--- config.mk ---
export PLATFORM = ihp-sg13g2
export DESIGN_NAME = sync_bus_scheduler
export DESIGN_NICKNAME = d
export VERILOG_FILES = /design/src/rtl/sync_sched_pkg.sv /design/src/rtl/sync_bus_scheduler_rr_arbiter.sv /design/src/rtl/sync_bus_scheduler.sv
export SDC_FILE = /design/constraint.sdc
export NUM_CORES = 1
export LEC_CHECK = 0
export BUFFER_PORTS_ARGS = -buffer_cell sg13g2_buf_1
export CORE_AREA = 22 22 110 113
export DETAILED_ROUTE_END_ITERATION = 10
export DIE_AREA = 0 0 132 135
export GPL_TIMING_DRIVEN = 0
export SETUP_SLACK_MARGIN = 0.5
export SLEW_MARGIN = 5
export SYNTH_ARGS = -nofsm -noshare
export SYNTH_HDL_FRONTEND = slang
export SYNTH_HIERARCHICAL = 1
export SYNTH_SLANG_ARGS = --single-unit
--- constraint.sdc ---
create_clock -name CLK -period 1.6 [get_ports CLK]
set_clock_uncertainty 0.05 [all_clocks]
set_input_delay 0.32 -clock CLK [delete_from_list [all_inputs] [get_ports CLK]]
set_output_delay 0.32 -clock CLK [all_outputs]
set_load 0.02 [all_outputs]
--- src/rtl/sync_sched_pkg.sv ---
// Shared types and limits for the synchronizer-channel scheduler.
// Imported by rr_arbiter and sync_bus_scheduler.
package sync_sched_pkg;

    typedef enum logic [1:0] {
        IDLE    = 2'b00,
        ASSERT  = 2'b01,
        RELEASE = 2'b10
    } sched_state_e;

    localparam int unsigned MAX_NUM_REQ = 16;
    localparam int unsigned MIN_HOLD    = 1;
    localparam int unsigned MIN_GAP     = 1;

    function automatic int unsigned max_u(input int unsigned a, input int unsigned b);
        return (a > b) ? a : b;
    endfunction

endpackage

--- src/rtl/sync_bus_scheduler_rr_arbiter.sv ---
// Combinational requester picker: round-robin from ptr, or lowest index
// when SYNC_SCHED_FIXED_PRIO_EN is defined (ptr then ignored).
module rr_arbiter
    import sync_sched_pkg::*;
#(
    parameter int unsigned NUM_REQ = 4,
    parameter int unsigned IDX_W   = $clog2(NUM_REQ)
) (
    input  logic [NUM_REQ-1:0] req,
    input  logic [IDX_W-1:0]   ptr,
    output logic [NUM_REQ-1:0] grant,
    output logic [IDX_W-1:0]   g
);

`ifdef SYNC_SCHED_FIXED_PRIO_EN
    logic unused_ptr;
    assign unused_ptr = ^ptr;

    always_comb begin
        logic found;
        grant = '0;
        g     = '0;
        found = 1'b0;
        for (int unsigned k = 0; k < NUM_REQ; k++) begin
            if (!found && req[IDX_W'(k)]) begin
                found              = 1'b1;
                grant[IDX_W'(k)]   = 1'b1;
                g                  = IDX_W'(k);
            end
        end
    end
`else
    always_comb begin
        logic        found;
        int unsigned c;
        grant = '0;
        g     = '0;
        found = 1'b0;
        c     = 0;
        // Walk upward from ptr, wrapping, and stop at the first live request.
        for (int unsigned k = 0; k < NUM_REQ; k++) begin
            c = (32'(ptr) + k) % NUM_REQ;
            if (!found && req[c[IDX_W-1:0]]) begin
                found                = 1'b1;
                grant[c[IDX_W-1:0]]  = 1'b1;
                g                    = c[IDX_W-1:0];
            end
        end
    end
`endif

endmodule

--- src/rtl/sync_bus_scheduler.sv ---
// Shares one bus synchronizer between NUM_REQ requesters: grant, hold enable
// HOLD_CYCLES, then gap GAP_CYCLES. Optional macro: SYNC_SCHED_FIXED_PRIO_EN.
module sync_bus_scheduler
    import sync_sched_pkg::*;
#(
    parameter int unsigned BUS_WIDTH   = 8,
    parameter int unsigned NUM_REQ     = 4,
    parameter int unsigned HOLD_CYCLES = 4,
    parameter int unsigned GAP_CYCLES  = 4
) (
    input  logic                           CLK,
    input  logic                           RST,
    input  logic [NUM_REQ-1:0]             req,
    input  logic [NUM_REQ*BUS_WIDTH-1:0]   req_data,
    output logic [NUM_REQ-1:0]             ack,
    output logic                           busy,
    output logic [BUS_WIDTH-1:0]           unsync_bus,
    output logic                           bus_enable
);

    localparam int unsigned IDX_W = $clog2(NUM_REQ);
    localparam int unsigned CNT_W = $clog2(max_u(HOLD_CYCLES, GAP_CYCLES) + 1);

    if (NUM_REQ < 2 || NUM_REQ > MAX_NUM_REQ) begin : g_bad_num_req
        $error("sync_bus_scheduler: NUM_REQ must be within 2..16");
    end
    if (HOLD_CYCLES < MIN_HOLD) begin : g_bad_hold
        $error("sync_bus_scheduler: HOLD_CYCLES must be >= 1");
    end
    if (GAP_CYCLES < MIN_GAP) begin : g_bad_gap
        $error("sync_bus_scheduler: GAP_CYCLES must be >= 1");
    end

    sched_state_e         state_q, state_d;
    logic [CNT_W-1:0]     cnt_q, cnt_d;
    logic [BUS_WIDTH-1:0] bus_q, bus_d;
    logic                 en_q, en_d;
    logic [NUM_REQ-1:0]   ack_q, ack_d;

    logic [IDX_W-1:0]     arb_ptr;
    logic [NUM_REQ-1:0]   arb_grant;
    logic [IDX_W-1:0]     arb_g;

`ifdef SYNC_SCHED_FIXED_PRIO_EN
    assign arb_ptr = '0;
`else
    logic [IDX_W-1:0]     ptr_q, ptr_d;
    assign arb_ptr = ptr_q;
`endif

    rr_arbiter #(
        .NUM_REQ (NUM_REQ),
        .IDX_W   (IDX_W)
    ) u_arb (
        .req   (req),
        .ptr   (arb_ptr),
        .grant (arb_grant),
        .g     (arb_g)
    );

    always_ff @(posedge CLK or negedge RST) begin
        if (!RST) begin
            state_q <= IDLE;
            cnt_q   <= '0;
            bus_q   <= '0;
            en_q    <= 1'b0;
            ack_q   <= '0;
`ifndef SYNC_SCHED_FIXED_PRIO_EN
            ptr_q   <= '0;
`endif
        end else begin
            state_q <= state_d;
            cnt_q   <= cnt_d;
            bus_q   <= bus_d;
            en_q    <= en_d;
            ack_q   <= ack_d;
`ifndef SYNC_SCHED_FIXED_PRIO_EN
            ptr_q   <= ptr_d;
`endif
        end
    end

    always_comb begin
        state_d = state_q;
        cnt_d   = cnt_q;
        bus_d   = bus_q;
        en_d    = en_q;
        ack_d   = '0;
`ifndef SYNC_SCHED_FIXED_PRIO_EN
        ptr_d   = ptr_q;
`endif
        case (state_q)
            IDLE: begin
                if (|req) begin
                    bus_d   = req_data[arb_g*BUS_WIDTH +: BUS_WIDTH];
                    en_d    = 1'b1;
                    ack_d   = arb_grant;
                    cnt_d   = CNT_W'(HOLD_CYCLES - 1);
                    state_d = ASSERT;
`ifndef SYNC_SCHED_FIXED_PRIO_EN
                    ptr_d   = (32'(arb_g) == NUM_REQ - 1) ? '0 : arb_g + 1'b1;
`endif
                end
            end
            ASSERT: begin
                if (cnt_q == '0) begin
                    en_d    = 1'b0;
                    cnt_d   = CNT_W'(GAP_CYCLES - 1);
                    state_d = RELEASE;
                end else begin
                    cnt_d = cnt_q - 1'b1;
                end
            end
            RELEASE: begin
                if (cnt_q == '0) begin
                    state_d = IDLE;
                end else begin
                    cnt_d = cnt_q - 1'b1;
                end
            end
            default: begin
                state_d = IDLE;
                en_d    = 1'b0;
            end
        endcase
    end

    assign unsync_bus = bus_q;
    assign bus_enable = en_q;
    assign ack        = ack_q;
    assign busy       = (state_q != IDLE);

endmodule

# == Word-level counts from Yosys, hierarchy flattened ==
# Cells that the tools add are included.
# word_totals
regBits,20
latchBits,0
ramBits,0
mem_bits_ro,0
in_bits,38
out_inout_bits,14
elab_cells,91
n_memories,0
# classes
addsub,5
n_mul,0
div,0
magnitude_cmp,8
eq_ne,7
shifts,1
n_mux,41
n_bitwise,4
n_reduce_logical,19
# op_table
op,n
$shiftx A32 B6 Y8,1
$mux W4,6
$mux W2,8
$mux W1,13
$lt A2 B3 Y1 const B,4
$or A4 B4 Y4,3
$mux W3,3
$pmux W3 S3,1
$reduce_and A3 Y1,3
$bmux W1 S2,4
$demux W1 S2,4
$ge A2 B1 Y1 const B,4
$ne A2 B2 Y1 const B,4
$logic_and A1 B1 Y1,7
$pmux W2 S3,1
$add A2 B1 Y2 const B,2
$add A2 B2 Y2 const B,2
$eq A2 B2 Y1 const B,2
$reduce_or A4 Y1,1
$logic_not A1 Y1,3
$logic_not A3 Y1,1
$pmux W1 S3,1
$reduce_bool A3 Y1,1
$sub A3 B1 Y3 const B,1
5 further kinds,5

# == Logic depth before layout (Yosys ltp) ==
# Gate-level depths: netlist (run 1).
# depth
ltp_word,14
mapped_depth,7
ltp_nobuf,5

# == By module ==
# The synthesis (run 1) kept the hierarchy.
# by_module_without_submodules
mod,n_inst,cells_each,area_per_inst_um2,seq_area_each_um2
sync_bus_scheduler,1,82,1990.3,979.8
rr_arbiter,1,31,326.5,0.0

# == Least setup slack after synthesis (run 1) ==
# Ideal clock, no wire load.
# synth_timing
path_kind,in2reg
from,in req[2]
to,"reg bus_q[0], in the netlist unsync_bus[0]"
setup_time_ns,0.123
t_arrival_ns,1.116
required_time_ns,1.427
path_slack_ns,0.311
cell_stages,6
path_buffers,1
cell_sequence,inv_1 o21ai_1 a221oi_1 buf_8 mux4_1 mux2_2
# synth_via
elab_chain_len,13
elab_cells_between_ends,24
cone_classes,shift: 1; mux: 15; reduce/logical: 8
# synth_lines
element,line,rtl
"start, declared",sync_bus_scheduler.sv:13,"input logic [NUM_REQ-1:0] req,"
$bmux W1 S2,sync_bus_scheduler_rr_arbiter.sv:43,if (!found && req[c[IDX_W-1:0]]) begin
$mux W1 (implied by the code),sync_bus_scheduler_rr_arbiter.sv:43,
$mux W1,sync_bus_scheduler_rr_arbiter.sv:43,
$logic_not A1 Y1,sync_bus_scheduler_rr_arbiter.sv:43,
$logic_and A1 B1 Y1,sync_bus_scheduler_rr_arbiter.sv:43,
$mux W1,sync_bus_scheduler_rr_arbiter.sv:43,
$logic_not A1 Y1,sync_bus_scheduler_rr_arbiter.sv:43,
$logic_and A1 B1 Y1,sync_bus_scheduler_rr_arbiter.sv:43,
$mux W1,sync_bus_scheduler_rr_arbiter.sv:43,
$logic_not A1 Y1,sync_bus_scheduler_rr_arbiter.sv:43,
$logic_and A1 B1 Y1,sync_bus_scheduler_rr_arbiter.sv:43,
$mux W2 (*),sync_bus_scheduler_rr_arbiter.sv:43,
named net arb_g[0],sync_bus_scheduler.sv:42,logic [IDX_W-1:0] arb_g;
$shiftx A32 B6 Y8 (*),sync_bus_scheduler.sv:95,bus_d = req_data[arb_g*BUS_WIDTH +: BUS_WIDTH];
"end signal, assigned",sync_bus_scheduler.sv:74,bus_q <= bus_d;
"end, declared",sync_bus_scheduler.sv:36,"logic [BUS_WIDTH-1:0] bus_q, bus_d;"
# The timed path passes the listed nets; every way through them passes the cells marked *. The select of a mux whose other input is x is not followed.
# A chain may end at the register's enable or synchronous reset.

# == Worst setup path in the final report (run 1) ==
# layout_timing
from,"reg ptr_q[1], in the netlist arb_ptr[1]"
to,"reg bus_q[1], in the netlist unsync_bus[1]"
# layout_via
elab_chain_len,13
elab_cells_between_ends,25
cone_classes,add/sub: 3; shift: 1; mux: 15; reduce/logical: 6
# layout_lines
element,line,rtl
"start, declared",sync_bus_scheduler.sv:47,"logic [IDX_W-1:0] ptr_q, ptr_d;"
"start signal, assigned",sync_bus_scheduler.sv:78,ptr_q <= ptr_d;
"parallel branches: the longest is 11 deep, another holds $add A2 B1 Y2",-,
$mux W2 (*),sync_bus_scheduler_rr_arbiter.sv:43,
named net arb_g[0],sync_bus_scheduler.sv:42,
$shiftx A32 B6 Y8 (*),sync_bus_scheduler.sv:95,
# Mark *: on every way through the listed nets, which the timed path passes. The select of a mux whose other input is x is not followed.

==> results of run 1 <==
==> state kept, by name, summed over array words and instances, names as in the netlist <==
name / cells
state_q: 2
ack: 4
bus_enable: 1
cnt_q: 3
arb_ptr: 2
unsync_bus: 8
==> per-stage QoR <==
stage	total power, mW	instance area, um^2
floorplan	1.85	2330
global placement	2.06	2700
detailed placement	2.12	2770
CTS	2.59	3160
global route	2.72	3220
finish	2.60	3220
==> routing by layer <==
layer | vias up | global-route usage (%)
Metal5 | - | 0
Metal1 | 593 | -
Metal4 | 0 | 0.135
Metal3 | 25 | 6.82
Metal2 | 480 | 9.74
==> final timing paths <==
kind                            cells after the start  slack (ns)                   endpoint
min in group asynchronous                           2        0.45     state_q[1]$_DFFE_PN0P_
worst max register to register                      9        0.22  unsync_bus[1]$_DFFE_PN0P_
worst min-delay path                                2        0.24       cnt_q[2]$_DFFE_PN0P_
max in group asynchronous                           2        0.90           ack[2]$_DFF_PN0_
worst min register to register                      2        0.24       cnt_q[2]$_DFFE_PN0P_
worst max-delay path                                9        0.22  unsync_bus[1]$_DFFE_PN0P_
==> cells by family (layout without fill, tap and decap cells) <==
family                    Yosys count  after routing
AOI/OAI and AO/OA                  23             23
xor gates and xnor gates            2              2
buffers and inverters              18             95
DFF                                20             20
muxes                              22             22
and+or+nand+nor                    28             28
==> worst register-to-register path: stages (launching register included) <==
cell and delay, ns:
dfrbpq_2 0.20, buf_16 0.08, buf_16 0.07, mux2_1 0.13, nor2_2 0.03, a221oi_1 0.14
buf_8 0.14, buf_16 0.08, mux4_1 0.22, mux2_2 0.13
==> report_power, final <==
part | internal, mW | switching (mW)
sequential | 0.955 | 0.0760
combinational | 0.848 | 0.501
clock | 0.115 | 0.102
total | 1.92 | 0.679
==> final cells by class <==
type	instances	area (um^2)
Buffer	8	223
Multi-Input combinational cell	75	1080
Fill cell	458	4420
Clock buffer	5	72.6
Sequential cell	20	982
Inverter	10	72.6
Timing Repair Buffer	72	787
==> placed cells by master, fill, tap and decap left out, drive strengths merged <==
cell / n
or4: 1
nor2b: 4
a221oi: 2
nor2: 7
nor3: 1
a21oi: 9
nand2: 4
or3: 1
nand3: 1
nand4: 2
mux2: 14
xor2: 2
mux4: 8
and2: 6
a22oi: 4
buf: 85
nand2b: 1
o21ai: 8
dfrbpq: 20
inv: 10
==> repair_timing <==
| item | CTS | global route |
|---|---|---|
| gates resized for setup | 36 | 6 |
| pin swaps | 5 | 4 |
| endpoints found under the setup margin | 15 | 14 |
| gates cloned | 0 | 0 |
| setup buffers | 10 | 1 |
==> run metrics, run 1 <==
sequential area share after synthesis=42.3%; DRT Metal2 WL=2560 um; Period minus WS final=1.38 ns; Yosys reg bits=20; Cell Pwr Density=806 mW/mm^2; total gr overflow=0; HP Class=register to register; clock slew at reported path FFs=0.04 ns; Data arrival, critical path=1.40 ns; yosys warns=4; share of layout cells above drive strength 1=21.6%; Placed Cells=174; Clock Sinks=20; largest family of logic cells by synthesized area=multiplexers; Avg Vias per Cell=5.78; Max Fclk=723 MHz; hold path start=cnt_q[2]$_DFFE_PN0P_; tap cell count=0; nets@finish=230; Critical Path Start=arb_ptr[1]$_DFFE_PN0P_; reg2reg start=arb_ptr[1]$_DFFE_PN0P_; Die Wd=132 um; Crit-path slowest cell=mux4_1; Hold WS=0.238 ns; Layout Cells excl Fill=190; CORE AREA=0.00764 mm^2; top cell type's share of synthesized area=42.3%; Synth cell types=25; critical path's most frequent cell=buf_16; Die ar.=0.0178 mm^2; Placement Setup Slack=-0.305 ns; initial core utilization=30.3%; simple-gate area share of the yosys netlist=11.0%; chip height=135 um; initial DRC count=72; CTS root buf=buf_4; # diodes=0; crit path cell chain=buf_16, buf_16, mux2_1, nor2_2, a221oi_1, buf_8, buf_16, mux4_1, mux2_2; status=finished, final reports clean; Req. time, crit path=1.62 ns; Worst Max-Slew Pin Slew=0.231 ns; top_reg_cell synth=dfrbpq_1; Lkg Pwr=304 nW; routability cong.=0.580; fin util=42.2%; drc violations=0; Worst Path Buf+Inv=4; GRT Total Usage=4.07%; top sig layer=Metal4; CP max stage delay=0.22 ns; syn_nets=151; max-fanout violation count=0; Worst VDD drop=4840 uV; Post-Syn Area per Cell=20.5 um^2; Final Hold Vio Count=0; Crit. End Element=register; CP top delay family=multiplexers; row cnt=23; I/O pin count=52; Routed WL per cell=26.5 um; Setup Crit Path Kind=register to register; via count=1,098; cell with the most instances after synthesis=dfrbpq_1; Final period util=86.5%; wire length of the first global-routing pass=7810 um; Compound-Gate Fraction of Synth Area=9.78%; largest cells by area after synthesis=dfrbpq_1, mux4_1, mux2_1, buf_16, a21oi_1; vias in the first global route=1,199; maximum buffer depth of the clock tree=2; WL final=5030 um; Antenna Violating Nets Remaining=0; post-DP HPWL=4110 um; initial antenna violation count=0; Synth Cell Area=0.00232 mm^2; RSZ-0062 raised after global routing=yes; largest net degree at the start of global routing=9; port buffer count=51; WL Metal3=2340 um; Metal4 WL=126 um; Setup crit start kind=register; hold_buf cts=0; Slew headroom=90.8%; Post-Route Setup TNS=0 ns; post-synthesis xor/xnor area fraction=1.25%; Pre-antenna DRT Iters=4; max_cap viols=0; Final WS setup=0.217 ns; Max Fanout on Critical Path=8; endpoints failing setup=0; largest area contributor in the netlist=dfrbpq_1; Max Slew Vio Count=0; proportion of synthesized area in mux cells=24.4%; Post-Syn Instances=113; Worst-Skew Late Latency=0.19 ns; CTS tree=done; cts bufs inserted=5; htree depth=2; Synth-to-Final Area Change=39.0%; Post-synth top cells=dfrbpq_1, mux2_1, a21oi_1, inv_1
Power figures use the tool's default switching activity.
==> inputs of run 2 (changes only) <==
Settings changed: CTS_BUF_LIST set to sg13g2_buf_8, PLACE_DENSITY set to 0.6.
==> run 2 against run 1 <==
Effect of this change: via count fell by 4.2%; first-iteration DRC count decreased by 36%; global-route usage shrank 0.31 points; combinational power down 6%; critical path depth stayed put; total power increased by 2.0%; largest cell class unchanged; largest power group unchanged.
==> run metrics, run 2 (synthesis results as in run 1) <==
vias in the first global route=1,100 (was 1,199); largest net degree at the start of global routing=9 (unchanged); maximum buffer depth of the clock tree=2 (unchanged); total gr overflow=0 (unchanged); WL final=5010 um (was 5030 um); CP max stage delay=0.23 ns (was 0.22 ns); critical path's most frequent cell=buf_16 (unchanged); Crit. End Element=register (unchanged); Crit-path slowest cell=mux4_1 (unchanged); Placed Cells=174 (unchanged); hold_buf cts=0 (unchanged); RSZ-0062 raised after global routing=yes (unchanged); Max Slew Vio Count=0 (unchanged); port buffer count=51 (unchanged); Pre-antenna DRT Iters=4 (unchanged); multi-input logic area=0.00108 mm^2 (unchanged); post-route cell area=0.00328 mm^2 (was 0.00322 mm^2); drc violations=0 (unchanged); Final Hold Vio Count=0 (unchanged); wire length of the first global-routing pass=7280 um (was 7810 um); nets@finish=229 (was 230); sequential cell area=982 um^2 (unchanged); Antenna Violating Nets Remaining=0 (unchanged); initial antenna violation count=0 (unchanged); Layout Cells excl Fill=189 (was 190); # diodes=0 (unchanged); Req. time, crit path=1.57 ns (was 1.62 ns); HP Class=register to register (unchanged); Die Wd=132 um (unchanged); Slew headroom=91.1% (was 90.8%); leading cell type in the layout, fill and taps excluded=buf_1 (unchanged); share of layout cells above drive strength 1=20.6% (was 21.6%); initial DRC count=46 (was 72); Routed WL per cell=26.5 um (about the same); Clock Sinks=20 (unchanged); post-DP HPWL=4150 um (was 4110 um); Hold Crit Depth=2 (unchanged); Synth-to-Final Area Change=41.6% (was 39.0%); htree depth=2 (unchanged); max-fanout violation count=0 (unchanged); Die ar.=0.0178 mm^2 (unchanged); commonest non-fill, non-tap cells in the layout=buf_1, dfrbpq_1, buf_8 (unchanged); Final period util=87.8% (was 86.5%); CORE AREA=0.00764 mm^2 (unchanged); fin util=43.0% (was 42.2%); initial core utilization=30.3% (unchanged); GRT Total Usage=3.76% (was 4.07%); Max Fanout on Critical Path=5 (was 8); cts bufs inserted=5 (unchanged); Lkg Pwr=300 nW (was 304 nW); Setup crit start kind=register (unchanged); Period minus WS final=1.41 ns (was 1.38 ns); Avg Vias per Cell=5.57 (was 5.78); max_cap viols=0 (unchanged); Max Fclk=712 MHz (was 723 MHz); Cell Pwr Density=807 mW/mm^2 (was 806 mW/mm^2); cells on worst reg2reg path=9 (unchanged); tap cell count=0 (unchanged); I/O pin count=52 (unchanged); Worst VDD drop=3430 uV (was 4840 uV); max reg flops=8 (unchanged); via count=1,052 (was 1,098); clock slew at reported path FFs=0.03 ns (was 0.04 ns); Filler cells=466 (was 458); endpoints failing setup=0 (unchanged); CTS root buf=buf_8 (was buf_4); dpl cell area=0.00277 mm^2 (unchanged); routability cong.=0.502 (was 0.580); crit path cell chain=buf_16, buf_16, mux2_1, nor2_2, a221oi_1, buf_8, buf_2, mux4_1, mux2_2 (was buf_16, buf_16, mux2_1, nor2_2, a221oi_1, buf_8, buf_16, mux4_1, mux2_2); Worst-Skew Late Latency=0.14 ns (was 0.19 ns); Setup Crit Path Kind=register to register (unchanged); row cnt=23 (unchanged); status=finished, final reports clean (unchanged); Data arrival, critical path=1.37 ns (was 1.40 ns); CTS tree=done (unchanged); Worst Max-Slew Pin Slew=0.224 ns (was 0.231 ns); chip height=135 um (unchanged)
==> run 2: timing repair <==
action / in CTS / in global routing
pin swaps: 4 / 3
setup endpoints to repair: 16 / 16
setup buffers: 8 / 2
gates resized for setup: 35 / 5
==> run 2: worst paths after layout <==
check | from | end | slack [ns]
setup / recovery | arb_ptr[1]$_DFFE_PN0P_ | unsync_bus[0]$_DFFE_PN0P_ | 0.19
hold / removal | cnt_q[2]$_DFFE_PN0P_ | cnt_q[2]$_DFFE_PN0P_ | 0.23
setup reg to reg | arb_ptr[1]$_DFFE_PN0P_ | unsync_bus[0]$_DFFE_PN0P_ | 0.19
hold reg to reg | cnt_q[2]$_DFFE_PN0P_ | cnt_q[2]$_DFFE_PN0P_ | 0.23
max in group asynchronous | RST | ack[3]$_DFF_PN0_ | 0.74
min in group asynchronous | RST | state_q[1]$_DFFE_PN0P_ | 0.46
==> run 2: worst max-delay path: cells and delay by family, from the launching register on <==
kind / cells / cell delay [ns]
mux: 3 / 0.49
buf+inv: 4 / 0.37
flops: 1 / 0.20
compound gates: 1 / 0.14
simple gates: 1 / 0.03
==> run 2: metal layers <==
metal / routed length (um) / vias to the layer above / part of all wire (%) / GRT usage [%]
Metal1: - / 590 / - / -
Metal3: 1750 / 6 / 35 / 5.16
Metal5: 0 / - / 0 / 0
Metal4: 36 / 0 / 0.72 / 0.0538
Metal2: 3230 / 456 / 64 / 10.6
==> run 2: layout make-up <==
type,instances,share of cell area [%]
Buffer,8,6.80
Clock buffer,5,3.60
Inverter,10,2.10
Multi-Input combinational cell,75,33.0
Sequential cell,20,29.9
Timing Repair Buffer,71,24.6
==> run 2: power by group <==
part / total, mW / internal [mW] / switching [mW]
clock network: 0.350 / 0.230 / 0.120
registers: 1.03 / 0.957 / 0.0742
logic: 1.27 / 0.788 / 0.478
total: 2.65 / 1.97 / 0.672
==> run 2: metrics by stage <==
step / hold WS [ns] / setup TNS, ns / power (mW) / setup WS (ns)
floorplan: 0.208 / 0 / 1.85 / 0.349
global placement: 0.222 / 0 / 2.06 / 0.100
detailed placement: 0.224 / -1.58 / 2.10 / -0.282
CTS: 0.231 / 0 / 2.66 / 0.178
global route: 0.255 / 0 / 2.77 / 0.144
finish: 0.228 / 0 / 2.65 / 0.195
